### src/rtl/embertrail_issue_seq_if.sv
// ----------------------------------------------------------------------------
// embertrail_issue_seq_if
//   Bundles the fetch and issue handshake signals of the EmberTrail issue
//   sequencer.
//
//   Signals (direction as seen from the sequencer, modport master):
//     oFetchReq      out  fetch request, held until iFetchAck
//     oFetchAddr     out  fetch address (16-bit halfword units), equals oPC
//     iFetchAck      in   iFetchData valid; completes the fetch
//     iFetchData     in   fetched packet (slot 1 in [15:0], slot 2 / ext in [31:16])
//     oIR            out  packet presented to the control unit
//     oIssueValid    out  oIR / oSlotMask valid
//     oSlotMask      out  bit0 slot 1 enabled, bit1 slot 2 enabled
//     iStall         in   downstream hold
//     iBranchTaken   in   redirect request, used only in an issue-accept cycle
//     iBranchTarget  in   redirect halfword address
//     oPC            out  address of the packet currently held
//
//   Modports: master = sequencer, slave = fetch unit / control unit side.
// ----------------------------------------------------------------------------
interface embertrail_issue_seq_if;
    logic        oFetchReq;
    logic [15:0] oFetchAddr;
    logic        iFetchAck;
    logic [31:0] iFetchData;
    logic [31:0] oIR;
    logic        oIssueValid;
    logic [1:0]  oSlotMask;
    logic        iStall;
    logic        iBranchTaken;
    logic [15:0] iBranchTarget;
    logic [15:0] oPC;

    modport master (
        output oFetchReq, oFetchAddr, oIR, oIssueValid, oSlotMask, oPC,
        input  iFetchAck, iFetchData, iStall, iBranchTaken, iBranchTarget
    );

    modport slave (
        input  oFetchReq, oFetchAddr, oIR, oIssueValid, oSlotMask, oPC,
        output iFetchAck, iFetchData, iStall, iBranchTaken, iBranchTarget
    );
endinterface

### src/rtl/embertrail_issue_seq.sv
// ----------------------------------------------------------------------------
// embertrail_issue_seq
//   Fetch/issue sequencer for the dual-slot EmberTrail packet format. Fetches
//   one 32-bit packet at oPC, presents it to the control unit with a slot
//   mask, and advances oPC by the packet length (1 or 2 halfwords) or to a
//   taken branch target. Extended packets (LDA / BEQ) only ever enable slot 1.
//
//   Ports:
//     iClock    in   sole clock, rising edge
//     iReset_n  in   synchronous active-low reset
//     bus       embertrail_issue_seq_if.master (fetch + issue handshake)
//
//   Configuration:
//     EMBERTRAIL_HAZARD_SPLIT_EN  when defined, a dual packet whose slot 2
//       reads the register written by slot 1 is issued in two steps
//       (mask 01, then mask 10 from the SPLIT state). When undefined, such
//       packets issue both slots together and SPLIT is never entered.
//
//   All outputs come straight from flops.
// ----------------------------------------------------------------------------
module embertrail_issue_seq (
    input  logic                   iClock,
    input  logic                   iReset_n,
    embertrail_issue_seq_if.master bus
);

    typedef enum logic [1:0] {
        FETCH = 2'd0,
        ISSUE = 2'd1,
        SPLIT = 2'd2
    } state_e;

    state_e      state_q, state_d;
    logic [15:0] pc_q, pc_d;
    logic [31:0] ir_q, ir_d;
    logic        fetch_req_q, fetch_req_d;
    logic        issue_valid_q, issue_valid_d;
    logic [1:0]  slot_mask_q, slot_mask_d;

    logic [15:0] next_pc;
    logic        hazard;

    // LDA and BEQ carry an operand in the upper halfword instead of slot 2.
    function automatic logic pkt_is_ext(input logic [31:0] p);
        return (p[3:0] == 4'b1001) || (p[3:0] == 4'b1111);
    endfunction

    function automatic logic [15:0] pkt_len(input logic [31:0] p);
        return (p[15] || pkt_is_ext(p)) ? 16'd2 : 16'd1;
    endfunction

`ifdef EMBERTRAIL_HAZARD_SPLIT_EN
    // Slot 2 would read a register that slot 1 writes in the same packet.
    // MVI and immediate-B forms do not read B2.
    function automatic logic pkt_hazard(input logic [31:0] p);
        logic wb1;
        logic b2_used;
        wb1     = (p[3:0] != 4'd0) && (p[3:0] <= 4'd13);
        b2_used = !p[30] && (p[19:16] != 4'b0111);
        return p[15] && !pkt_is_ext(p) && wb1 &&
               ((p[8:4] == p[24:20]) || (b2_used && (p[8:4] == p[29:25])));
    endfunction
`endif

    // Slot mask for the first issue of a freshly fetched packet.
    function automatic logic [1:0] pkt_mask(input logic [31:0] p);
        logic single;
        single = !p[15] || pkt_is_ext(p);
`ifdef EMBERTRAIL_HAZARD_SPLIT_EN
        single = single || pkt_hazard(p);
`endif
        return single ? 2'b01 : 2'b11;
    endfunction

    // Wraps modulo 2^16.
    assign next_pc = pc_q + pkt_len(ir_q);

`ifdef EMBERTRAIL_HAZARD_SPLIT_EN
    assign hazard = pkt_hazard(ir_q);
`else
    assign hazard = 1'b0;
`endif

    always_comb begin
        state_d       = state_q;
        pc_d          = pc_q;
        ir_d          = ir_q;
        fetch_req_d   = fetch_req_q;
        issue_valid_d = issue_valid_q;
        slot_mask_d   = slot_mask_q;

        case (state_q)
            FETCH: begin
                // The request rises one cycle after reset; an ack is only
                // taken once the request is actually visible on the bus.
                fetch_req_d = 1'b1;
                if (fetch_req_q && bus.iFetchAck) begin
                    ir_d          = bus.iFetchData;
                    fetch_req_d   = 1'b0;
                    issue_valid_d = 1'b1;
                    slot_mask_d   = pkt_mask(bus.iFetchData);
                    state_d       = ISSUE;
                end
            end

            ISSUE: begin
                if (!bus.iStall) begin
                    if (bus.iBranchTaken) begin
                        // Redirect squashes any pending slot-2 issue.
                        pc_d          = bus.iBranchTarget;
                        state_d       = FETCH;
                        fetch_req_d   = 1'b1;
                        issue_valid_d = 1'b0;
                        slot_mask_d   = 2'b00;
                    end else if (hazard) begin
                        state_d     = SPLIT;
                        slot_mask_d = 2'b10;
                    end else begin
                        pc_d          = next_pc;
                        state_d       = FETCH;
                        fetch_req_d   = 1'b1;
                        issue_valid_d = 1'b0;
                        slot_mask_d   = 2'b00;
                    end
                end
            end

`ifdef EMBERTRAIL_HAZARD_SPLIT_EN
            SPLIT: begin
                // Branch requests are not honoured here; slot 1 already issued.
                if (!bus.iStall) begin
                    pc_d          = next_pc;
                    state_d       = FETCH;
                    fetch_req_d   = 1'b1;
                    issue_valid_d = 1'b0;
                    slot_mask_d   = 2'b00;
                end
            end
`endif

            default: begin
                state_d       = FETCH;
                fetch_req_d   = 1'b1;
                issue_valid_d = 1'b0;
                slot_mask_d   = 2'b00;
            end
        endcase
    end

    always_ff @(posedge iClock) begin
        if (!iReset_n) begin
            state_q       <= FETCH;
            pc_q          <= 16'h0000;
            ir_q          <= 32'h0000_0000;
            fetch_req_q   <= 1'b0;
            issue_valid_q <= 1'b0;
            slot_mask_q   <= 2'b00;
        end else begin
            state_q       <= state_d;
            pc_q          <= pc_d;
            ir_q          <= ir_d;
            fetch_req_q   <= fetch_req_d;
            issue_valid_q <= issue_valid_d;
            slot_mask_q   <= slot_mask_d;
        end
    end

    assign bus.oFetchReq   = fetch_req_q;
    assign bus.oFetchAddr  = pc_q;
    assign bus.oPC         = pc_q;
    assign bus.oIR         = ir_q;
    assign bus.oIssueValid = issue_valid_q;
    assign bus.oSlotMask   = slot_mask_q;

endmodule

### src/flat_wrapper.sv
// flat-port wrapper written by rule: the top's interface ports become plain ports
module embertrail_issue_seq_flat 
  (iClock, iReset_n, bus_oFetchReq, bus_oFetchAddr, bus_oIR, bus_oIssueValid, bus_oSlotMask, bus_oPC, bus_iFetchAck, bus_iFetchData, bus_iStall, bus_iBranchTaken, bus_iBranchTarget);
  embertrail_issue_seq_if bus_i ();
  input  logic iClock;
  input  logic iReset_n;
  output wire logic [$bits(bus_i.oFetchReq)-1:0] bus_oFetchReq;
  output wire logic [$bits(bus_i.oFetchAddr)-1:0] bus_oFetchAddr;
  output wire logic [$bits(bus_i.oIR)-1:0] bus_oIR;
  output wire logic [$bits(bus_i.oIssueValid)-1:0] bus_oIssueValid;
  output wire logic [$bits(bus_i.oSlotMask)-1:0] bus_oSlotMask;
  output wire logic [$bits(bus_i.oPC)-1:0] bus_oPC;
  input wire logic [$bits(bus_i.iFetchAck)-1:0] bus_iFetchAck;
  input wire logic [$bits(bus_i.iFetchData)-1:0] bus_iFetchData;
  input wire logic [$bits(bus_i.iStall)-1:0] bus_iStall;
  input wire logic [$bits(bus_i.iBranchTaken)-1:0] bus_iBranchTaken;
  input wire logic [$bits(bus_i.iBranchTarget)-1:0] bus_iBranchTarget;
  assign bus_oFetchReq = bus_i.oFetchReq;
  assign bus_oFetchAddr = bus_i.oFetchAddr;
  assign bus_oIR = bus_i.oIR;
  assign bus_oIssueValid = bus_i.oIssueValid;
  assign bus_oSlotMask = bus_i.oSlotMask;
  assign bus_oPC = bus_i.oPC;
  assign bus_i.iFetchAck = bus_iFetchAck;
  assign bus_i.iFetchData = bus_iFetchData;
  assign bus_i.iStall = bus_iStall;
  assign bus_i.iBranchTaken = bus_iBranchTaken;
  assign bus_i.iBranchTarget = bus_iBranchTarget;
  embertrail_issue_seq u_core (.iClock(iClock), .iReset_n(iReset_n), .bus(bus_i));
endmodule
### config.mk
export PLATFORM = ihp-sg13g2
export DESIGN_NAME = embertrail_issue_seq_flat
export DESIGN_NICKNAME = d
export VERILOG_FILES = /design/src/rtl/embertrail_issue_seq_if.sv /design/src/rtl/embertrail_issue_seq.sv /design/src/flat_wrapper.sv
export SDC_FILE = /design/constraint.sdc
export NUM_CORES = 1
export LEC_CHECK = 0
export BUFFER_PORTS_ARGS = -buffer_cell sg13g2_buf_4
export CAP_MARGIN = 20
export CORE_ASPECT_RATIO = 0.5
export CORE_MARGIN = 24
export CORE_UTILIZATION = 55
export CTS_BUF_LIST = sg13g2_buf_4
export DETAILED_ROUTE_END_ITERATION = 8
export PLACE_DENSITY_LB_ADDON = 0.15
export SETUP_SLACK_MARGIN = 0.05
export SLEW_MARGIN = 10
export SYNTH_ARGS = -nofsm -noshare
export SYNTH_HDL_FRONTEND = slang
export SYNTH_SLANG_ARGS = --single-unit
### constraint.sdc
create_clock -name iClock -period 1.9 [get_ports iClock]
set_input_delay 0.19 -clock iClock [delete_from_list [all_inputs] [get_ports iClock]]
set_output_delay 0.19 -clock iClock [all_outputs]
set_load 0.01 [all_outputs]
# Word level (Yosys, flattened, before mapping)
# Index checks and enable logic that the tools add are counted.
# W data, S select, Z words.
# classes
reduce_logical	10
div	0
n_eq_ne	7
n_lt_le_gt_ge	0
shifts	0
mux	14
multipliers	0
bitwise_logic	1
addsub	1
# op_table
operator	n
$add A16 B16 Y16	1
$eq A4 B4 Y1 const B	4
$mux W16	1
$mux W2	5
$pmux W2 S2	2
$reduce_and A2 Y1	3
$logic_or A1 B1 Y1	4
$mux W1	4
$pmux W1 S2	2
$eq A2 B1 Y1 const B	1
$logic_not A2 Y1	1
$ne A2 B1 Y1 const B	1
$ne A2 B2 Y1 const B	1
$logic_and A1 B1 Y1	1
$logic_not A1 Y1	1
$not A1 Y1	1
# totals
mem_bits_rw	0
reg_bits	54
romBits	0
latch_bits	0
n_memories	0

# Logic depth before layout (Yosys ltp)
# Gate-level depths: netlist of run 1.
# logic_depth
word_depth	6
ltp_mapped	7
depth_no_buf	5

# Least setup slack after synthesis of run 1
# OpenSTA, ideal clock, no wires.
# synth_timing
path_type	reg-to-reg
startpoint	reg u_core.pc_q[4], in the netlist u_core.bus.oFetchAddr[4]
endpoint	reg u_core.pc_q[15], in the netlist u_core.bus.oFetchAddr[15]
path_stages_with_launch	6
setup_time_ps	124
required_time_ps	1776
synth_period_minus_slack_ps	1116
path_buffers	0
arrival_time_ps	992
slack_ps	784
path_cell_list	dfrbpq_1 -> nand4_1 -> nor2_2 -> nand4_1 -> or2_2 -> a21oi_1
# synth_via
elab_chain_len	2
# synth_rtl
element	line	text
start, declared	embertrail_issue_seq.sv:34	logic [15:0] pc_q, pc_d;
start signal, assigned	embertrail_issue_seq.sv:160	pc_q <= pc_d;
$add A16 B16 Y16	embertrail_issue_seq.sv:76	assign next_pc = pc_q + pkt_len(ir_q);
$mux W16	embertrail_issue_seq.sv:108	if (bus.iBranchTaken) begin
# Every way passes these cells.
# A chain may end at the register's enable or synchronous reset.

==> results of run 1 <==
==> metal layers <==
layer	GRT usage [%]	share of wire, %	vias up
Metal1	-	-	1347
Metal2	20.3	54	1105
Metal3	11.7	43	71
Metal4	0	3.0	0
Metal5	0	0	-
==> worst max path at each step <==
stage / start / end / slack (ns) / cells past startpoint
after floorplan: u_core.bus.oFetchAddr[4] / u_core.bus.oFetchAddr[15] / 0.78 / 5
after global placement: bus_iFetchAck / u_core.bus.oIR[1] / 0.70 / 6
after detailed placement: u_core.bus.oSlotMask[0] / u_core.bus.oFetchAddr[5] / 0.62 / 6
after CTS: u_core.bus.oSlotMask[0] / u_core.bus.oFetchAddr[5] / 0.61 / 6
after global routing: u_core.bus.oFetchAddr[6] / u_core.bus.oFetchAddr[15] / 0.50 / 5
final: u_core.bus.oSlotMask[0] / u_core.bus.oFetchAddr[5] / 0.59 / 6
==> logic make-up (layout without fill, tap and decap cells) <==
| logic type | after synthesis | after routing | share of synthesized area [%] |
|---|---|---|---|
| buffers and inverters | 41 | 167 | 6.56 |
| muxes | 39 | 39 | 13.9 |
| other | 1 | 51 | 0.143 |
| DFF | 51 | 51 | 49.1 |
| xor gates and xnor gates | 2 | 2 | 0.571 |
| AOI/OAI and AO/OA | 47 | 47 | 9.09 |
| and+or+nand+nor | 110 | 110 | 20.6 |
==> synthesized netlist by cell type, types with 3 or more instances <==
master and n:
nand2b_1 5, buf_1 32, nor2_1 7, nand2_1 14, nor4_1 4, and2_1 38
a22oi_1 8, dfrbpq_1 51, mux2_1 39, and3_1 7, a21o_1 3, nand3_1 8
a21oi_1 18, o21ai_1 16, nand3b_1 6, inv_1 3, nand4_1 13
==> metrics by stage <==
stage          area, µm²  setup slack (ns)  util (%)  hold slack (ns)
3_3_place_gp        7090             0.699      81.2            0.344
3_5_place_dp        7090             0.620      81.2            0.348
6_report            7250             0.592      83.0            0.131
4_1_cts             7250             0.609      83.0            0.122
2_1_floorplan       5450             0.784         -            0.320
5_1_grt             7250             0.497      83.0            0.114
==> cell type report <==
class	instances	area share, %
flip-flops and latches	51	34.5
multi-input cells	198	31.0
repair buffers	150	27.0
tie cells	51	5.11
clock buffers	9	1.80
clock inverters	5	0.375
inverters	3	0.225
==> power groups by stage <==
| stage | combinational (mW) | sequential [mW] | clock (mW) |
|---|---|---|---|
| 6_report | 0.287 | 1.52 | 0.422 |
| 3_5_place_dp | 0.286 | 1.55 | 0 |
| 2_1_floorplan | 0.134 | 1.55 | 0 |
| 4_1_cts | 0.288 | 1.52 | 0.433 |
| 3_3_place_gp | 0.279 | 1.54 | 0 |
| 5_1_grt | 0.311 | 1.53 | 0.480 |
==> registers in the layout, summed over array words and instances (netlist names) <==
name,cells
u_core.bus.oFetchReq,1
u_core.bus.oFetchAddr,16
u_core.bus.oIR,32
u_core.bus.oSlotMask,2
==> critical path: cells and delay by family, from the launching register on <==
| family | cells | cell delay [ns] |
|---|---|---|
| simple gates | 3 | 0.50 |
| buf+inv | 2 | 0.41 |
| flops | 1 | 0.24 |
| compound gates | 1 | 0.04 |
==> impl_metrics.py, run 1 <==
metrics = {
    "clock_tree": {
        "path_clk_slew_ns": 0.05,
        "clockBufferDepth": 2,
        "clk_latency_ns": 0.23,
        "htree_levels": 3,
        "cts_resized": 0,
        "cts_inserted_buffers": 9,
        "postCtsSetupRepairBufs": 0,
        "cts_root_buf": "buf_4",
        "numClockSinks": 51,
        "tritoncts": "done",
        "ctsHoldBuffers": 0,
    },
    "global_routing": {
        "grt_max_degree": 9,
        "grt_pass1_vias": 2636,
        "grt_pass1_wl_um": 18800,
        "grtUsageTotal_pct": 7.78,
        "grt-ovfl-total": 0,
        "grt_antenna_before_repair": 0,
    },
    "worst_setup_path": {
        "r2r_end": "u_core.bus.oFetchAddr[5]",
        "critPathKind": "register to register",
        "r2r_start": "u_core.bus.oSlotMask[0]",
        "path_max_fanout": 8,
        "reg2reg_depth": 6,
        "start_kind": "register",
        "rrSetupSlack_ns": 0.59,
        "critPathMaxStageDelay_ns": 0.24,
        "crit_top_cell": "buf_1",
        "required_ns": 2.01,
        "crit_chain": "nor2b_1, buf_1, buf_1, nand2_1, or2_1, o21ai_1",
        "slowest_stage": "dfrbpq_1",
        "arrival_ns": 1.42,
        "setup.worst_path.end_class": "register",
    },
    "sta": {
        "max_freq_ghz": 0.765,
        "hold_viol_final": 0,
        "drv_fanout": 0,
        "fin_crit_sh_pct": 68.8,
        "slew_viol_final": 0,
        "finalSetupViolCount": 0,
        "rsz0062_at_grt": "false",
        "tns_ns": 0,
        "fin_crit_ns": 1.31,
        "skew_ns": 0.00504,
        "tightest_slew_ns": 0.255,
        "maxSlewHeadroom_pct": 89.8,
    },
    "finish": {
        "n_fill_cell": 337,
        "areaGrowthSynthToFinish_pct": 42.5,
        "instances_no_fill": 467,
        "num_antenna_cells": 0,
        "layout-drive-gt1-share_pct": 28.3,
        "layout_commonest_cell": "buf_4",
        "multi_input_area_um2": 2250,
        "ff_latch_area_um2": 2500,
        "nNetsFinal": 517,
        "final_cell_mix": "129 x buf_4, 51 x dfrbpq_1, 51 x tiehi",
    },
    "synthesis": {
        "avgSynthCellArea_um2": 17.5,
        "synthTopCellsByArea": "dfrbpq_1 49%, mux2_1 14%, and2_1 6.8%",
        "synthFlopType": "dfrbpq_1",
        "yosys_register_bits": 51,
        "synth_area_um2": 5090,
        "synth_cells": 291,
        "ys_seq_area_share_pct": 49.1,
        "synth_top_area_cell": "dfrbpq_1",
        "synth_top_area_share_pct": 49.1,
        "ys_types": 32,
        "ys_warn_count": 1,
    },
    "placed_design": {
        "dp_hpwl_um": 10400,
        "dp_cells": 453,
        "io_buffers": 120,
        "place_congestion": 0.546,
    },
    "detailed_routing": {
        "dr_wl_metal4_um": 364,
        "dr_total_vias": 2523,
        "drt_iter0_markers": 235,
        "drtPass1Iterations": 4,
        "wire_per_inst_um": 26.4,
        "via_per_inst": 5.40,
        "wl_metal2_um": 6680,
        "metal3_length_um": 5270,
        "antenna_left": 0,
        "drc": 0,
        "routed_wl_um": 12300,
    },
    "power": {
        "p_sw_uw": 380,
        "clock_power_share_pct": 18.9,
        "p_per_area_nw_per_um2": 308,
        "total_leakage_power_nw": 155,
        "finalPower_mw": 2.23,
        "power.share.sequential_pct": 68.2,
        "sw_frac_of_total_pct": 17.0,
        "max-vdd-ir-drop_mv": 3.60,
        "pwr-share-comb_pct": 12.9,
        "p_int_mw": 1.85,
    },
    "floorplanning": {
        "fp.dieH_um": 116,
        "rows": 17,
        "die_area_um2": 21300,
        "start_util_pct": 58.3,
        "io_pins": 121,
        "die_x_um": 184,
        "core-area_um2": 8730,
        "tap_cells": 0,
    },
    "outcome": {
        "outcome": "complete, no violations",
    },
    "run": {
        "drv_cap": 0,
    },
    "min_path": {
        "hold_path_end": "u_core.bus.oIR[29]",
        "hp-start": "iReset_n",
        "holdPathStages": 2,
        "hold_class": "input port to register",
    },
}
Note: power is estimated with default switching activity, not from simulation.
==> run 2: changes to the inputs <==
Settings changed: CORE_UTILIZATION 55 to 51.
Clock period 1.9 ns to 1.3 ns, I/O delays scaled along.
==> impl_metrics.py, run 2 (synthesis results as in run 1) <==
metrics = {
    "sta": {
        "fin_crit_ns": 1.17,
        "setup_slack_ns": 0.126,
        "fin_crit_sh_pct": 90.3,
        "skew_ns": 0.00474,
        "maxSlewHeadroom_pct": 90.9,
        "drv_fanout": 0,
        "tns_ns": 0,
        "max_freq_ghz": 0.852,
        "rsz0062_at_grt": "false",
        "hold_ws_ns": 0.102,
        "tightest_slew_ns": 0.229,
        "finalSetupViolCount": 0,
        "slew_viol_final": 0,
        "hold_viol_final": 0,
    },
    "finish": {
        "utilization_pct": 76.7,
        "layout-drive-gt1-share_pct": 29.3,
        "final_cell_mix": "129 x buf_4, 51 x tiehi, 50 x dfrbpq_1",
        "instances_no_fill": 481,
        "areaGrowthSynthToFinish_pct": 44.8,
        "num_antenna_cells": 0,
        "nNetsFinal": 531,
        "largest_reg_flops": 32,
        "layout_commonest_cell": "buf_4",
        "fin_area_um2": 7370,
    },
    "detailed_routing": {
        "drt_iter0_markers": 222,
        "drc": 0,
        "dr_total_vias": 2547,
        "routed_wl_um": 12400,
        "drtPass1Iterations": 4,
        "via_per_inst": 5.30,
        "antenna_left": 0,
        "wire_per_inst_um": 25.9,
    },
    "global_routing": {
        "grtUsageTotal_pct": 7.52,
        "grt_pass1_wl_um": 18900,
        "grt_max_degree": 9,
        "grt_pass1_vias": 2690,
        "grt-ovfl-total": 0,
        "grt_antenna_before_repair": 0,
    },
    "clock_tree": {
        "ctsHoldBuffers": 0,
        "cts_inserted_buffers": 9,
        "path_clk_slew_ns": 0.05,
        "htree_levels": 3,
        "numClockSinks": 51,
        "clockBufferDepth": 2,
        "clk_latency_ns": 0.24,
        "tritoncts": "done",
        "cts_root_buf": "buf_4",
    },
    "worst_setup_path": {
        "required_ns": 1.41,
        "start_kind": "register",
        "r2r_end": "u_core.bus.oFetchAddr[15]",
        "reg2reg_depth": 5,
        "arrival_ns": 1.28,
        "crit_top_cell": "nand4_1",
        "r2r_start": "u_core.bus.oFetchAddr[5]",
        "critPathKind": "register to register",
        "rrSetupSlack_ns": 0.13,
        "setup.worst_path.end_class": "register",
        "critPathMaxStageDelay_ns": 0.22,
        "crit_chain": "nand4_1, nor2_2, nand4_1, or2_2, a21oi_1",
        "path_max_fanout": 7,
        "slowest_stage": "nand4_1",
    },
    "floorplanning": {
        "io_pins": 121,
        "die_area_um2": 22400,
        "tap_cells": 0,
        "die_x_um": 189,
        "rows": 18,
        "fp.dieH_um": 119,
        "core-area_um2": 9600,
        "start_util_pct": 53.0,
    },
    "power": {
        "finalPower_mw": 3.27,
        "pwr-share-comb_pct": 13.1,
        "clock_power_share_pct": 18.8,
        "p_per_area_nw_per_um2": 444,
        "power.share.sequential_pct": 68.1,
        "total_leakage_power_nw": 199,
        "p_int_mw": 2.71,
        "sw_frac_of_total_pct": 16.9,
        "max-vdd-ir-drop_mv": 4.51,
        "p_sw_uw": 553,
    },
    "run": {
        "drv_cap": 0,
    },
    "min_path": {
        "holdPathStages": 3,
        "hold_path_end": "u_core.bus.oFetchAddr[2]",
        "hold_class": "input port to register",
        "hp-start": "bus_iBranchTarget[2]",
    },
    "placed_design": {
        "dp_hpwl_um": 10300,
        "io_buffers": 120,
        "dp_cells": 460,
        "post_dp_cell_area_um2": 7140,
        "post-place-ws_ns": 0.0424,
        "place_congestion": 0.539,
    },
    "outcome": {
        "outcome": "complete, no violations",
    },
}
run 2: layer usage:
metal / vias to the layer above / wire length [µm] / GRT usage [%]
Metal5: - / 0 / 0
Metal4: 0 / 319 / 0.161
Metal3: 67 / 5290 / 11.5
Metal2: 1113 / 6840 / 19.4
Metal1: 1367 / - / -
run 2: final cells by class:
class                           count  area, µm²
Clock inverter                      5       27.2
Inverter                            3       16.3
Sequential cell                    51       2500
Multi-Input combinational cell    198       2250
Tie cell                           51        370
Fill cell                         410       2240
Timing Repair Buffer              164       2070
Clock buffer                        9        131
run 2: how the worst max path moves through the flow:
stage | from | endpoint
after global routing | u_core.bus.oIR[1] | u_core.bus.oFetchAddr[6]
final | u_core.bus.oFetchAddr[5] | u_core.bus.oFetchAddr[15]
after global placement | u_core.bus.oFetchAddr[5] | u_core.bus.oFetchAddr[15]
after CTS | u_core.bus.oIR[1] | u_core.bus.oFetchAddr[6]
after floorplan | u_core.bus.oFetchAddr[4] | u_core.bus.oFetchAddr[15]
after detailed placement | u_core.bus.oFetchAddr[5] | u_core.bus.oFetchAddr[15]
run 2: power groups by stage:
stage / Combinational (mW) / Sequential (mW) / Clock [mW]
after floorplan: 0.197 / 2.26 / 0
after global placement: 0.413 / 2.25 / 0
after detailed placement: 0.421 / 2.26 / 0
after CTS: 0.423 / 2.23 / 0.636
after global routing: 0.465 / 2.23 / 0.702
final: 0.427 / 2.23 / 0.615
run 2: worst max-delay path: cells and delay by family, from the launching register on:
family | cells | cell delay [ns]
flops | 1 | 0.21
compound gates | 1 | 0.07
simple gates | 4 | 0.75
run 2: timing repair:
item,CTS,global route
pin swaps,1,4
setup buffers,1,6
setup endpoints to repair,2,13
resized for setup,0,8
==> run 3: changes to the inputs <==
Settings changed: CORE_UTILIZATION 51 to 50, CTS_BUF_LIST sg13g2_buf_4 to default.
Clock period 1.3 ns to 1.25 ns, I/O delays scaled along.
==> impl_metrics.py, run 3 (synthesis results as in run 1) <==
metrics = {
    "floorplanning": {
        "start_util_pct": 52.4,
        "io_pins": 121,
        "fp.dieH_um": 119,
        "core-area_um2": 9700,
        "rows": 18,
        "die_area_um2": 22700,
        "die_x_um": 191,
        "tap_cells": 0,
    },
    "sta": {
        "max_freq_ghz": 0.896,
        "tns_ns": 0,
        "drv_fanout": 0,
        "rsz0062_at_grt": "false",
        "finalSetupViolCount": 0,
        "skew_ns": 0.00255,
        "maxSlewHeadroom_pct": 91.1,
        "slew_viol_final": 0,
        "tightest_slew_ns": 0.223,
        "hold_viol_final": 0,
        "fin_crit_ns": 1.12,
        "fin_crit_sh_pct": 89.3,
    },
    "finish": {
        "instances_no_fill": 480,
        "num_antenna_cells": 0,
        "layout-drive-gt1-share_pct": 29.2,
        "utilization_pct": 77.0,
        "final_cell_mix": "120 x buf_4, 51 x dfrbpq_1, 51 x tiehi",
        "nNetsFinal": 530,
        "layout_commonest_cell": "buf_4",
        "fin_area_um2": 7470,
        "areaGrowthSynthToFinish_pct": 46.8,
        "largest_reg_flops": 32,
    },
    "global_routing": {
        "grt_pass1_vias": 2647,
        "grt_busiest_layer": "Metal2",
        "grt_max_degree": 9,
        "metal4_usage_pct": 0,
        "grtUsageTotal_pct": 7.20,
        "grt_antenna_before_repair": 0,
        "use_metal2_pct": 18.8,
        "grt_pass1_wl_um": 18300,
        "use_metal3_pct": 11.0,
        "grt-ovfl-total": 0,
    },
    "worst_setup_path": {
        "setup.worst_path.end_class": "register",
        "start_kind": "register",
        "path_max_fanout": 8,
        "critPathKind": "register to register",
        "arrival_ns": 1.16,
        "required_ns": 1.29,
    },
    "clock_tree": {
        "clk_latency_ns": 0.17,
        "cts_root_buf": "buf_8",
        "tritoncts": "done",
        "htree_levels": 3,
        "numClockSinks": 51,
        "path_clk_slew_ns": 0.03,
        "cts_inserted_buffers": 9,
        "clockBufferDepth": 2,
    },
    "power": {
        "p_sw_uw": 614,
        "total_leakage_power_nw": 206,
        "clock_power_share_pct": 25.5,
        "p_int_mw": 3.10,
        "pwr-share-comb_pct": 12.0,
        "max-vdd-ir-drop_mv": 9.66,
        "power.share.sequential_pct": 62.5,
        "p_per_area_nw_per_um2": 497,
        "sw_frac_of_total_pct": 16.5,
    },
    "placed_design": {
        "place_congestion": 0.553,
        "dp_hpwl_um": 10200,
        "post_dp_cell_area_um2": 7210,
        "io_buffers": 120,
        "dp_cells": 464,
    },
    "detailed_routing": {
        "wire_per_inst_um": 24.9,
        "drt_iter0_markers": 245,
        "routed_wl_um": 12000,
        "drc": 0,
        "via_per_inst": 5.16,
        "drtPass1Iterations": 4,
        "dr_total_vias": 2477,
        "antenna_left": 0,
    },
    "min_path": {
        "hold_class": "input port to register",
    },
    "run": {
        "drv_cap": 0,
    },
    "outcome": {
        "outcome": "complete, no violations",
    },
}
run 3: path summary, 6_finish.rpt:
| check | startpoint | endpoint | slack (ns) | cells past startpoint |
|---|---|---|---|---|
| worst max-delay path | u_core.bus.oIR[1] | u_core.bus.oFetchAddr[6] | 0.13 | 6 |
| worst min-delay path | iReset_n | u_core.bus.oFetchAddr[2] | 0.15 | 3 |
| worst max register to register | u_core.bus.oIR[1] | u_core.bus.oFetchAddr[6] | 0.13 | 6 |
| worst min register to register | u_core.bus.oFetchAddr[0] | u_core.bus.oFetchAddr[0] | 0.35 | 2 |
run 3: power groups by stage:
stage / clock, mW / combinational [mW] / sequential, mW
3_5_place_dp: 0 / 0.444 / 2.35
2_1_floorplan: 0 / 0.204 / 2.35
5_1_grt: 1.04 / 0.485 / 2.33
3_3_place_gp: 0 / 0.435 / 2.34
6_report: 0.946 / 0.446 / 2.32
4_1_cts: 0.971 / 0.446 / 2.32
run 3: cell type report:
cell class	count	area, µm²
clock inverters	5	27.2
clock buffers	9	212
tie cells	51	370
inverters	3	16.3
flip-flops and latches	51	2500
fillers	401	2230
repair buffers	163	2100
multi-input cells	198	2250
run 3: metrics by stage:
stage          power (mW)  setup slack [ns]  hold slack, ns
4_1_cts              3.74             0.101           0.139
5_1_grt              3.85            0.0436           0.150
6_report             3.71             0.134           0.150
3_5_place_dp         2.79            0.0543           0.328
3_3_place_gp         2.78             0.116           0.316
2_1_floorplan        2.56             0.134           0.255
run 3: timing repair:
action                                 CTS  global route
hold buffers                             0             0
endpoints found under the hold margin    0             0
setup endpoints to repair                1             4
pin swaps                                0             2
setup buffers                            0             2
resized for setup                        1             0
run 3: metal layers:
layer	wire [µm]	vias up	part of all wire (%)
Metal1	-	1370	-
Metal2	6770	1050	57
Metal3	4920	57	41
Metal4	272	0	2.3
Metal5	0	-	0
run 3: critical path, stage by stage, from the launching register on:
cell and delay, ns:
dfrbpq_1 0.21, xnor2_1 0.12, a21o_2 0.15, buf_2 0.12
nand4_1 0.16, mux2_1 0.16, a21oi_1 0.07
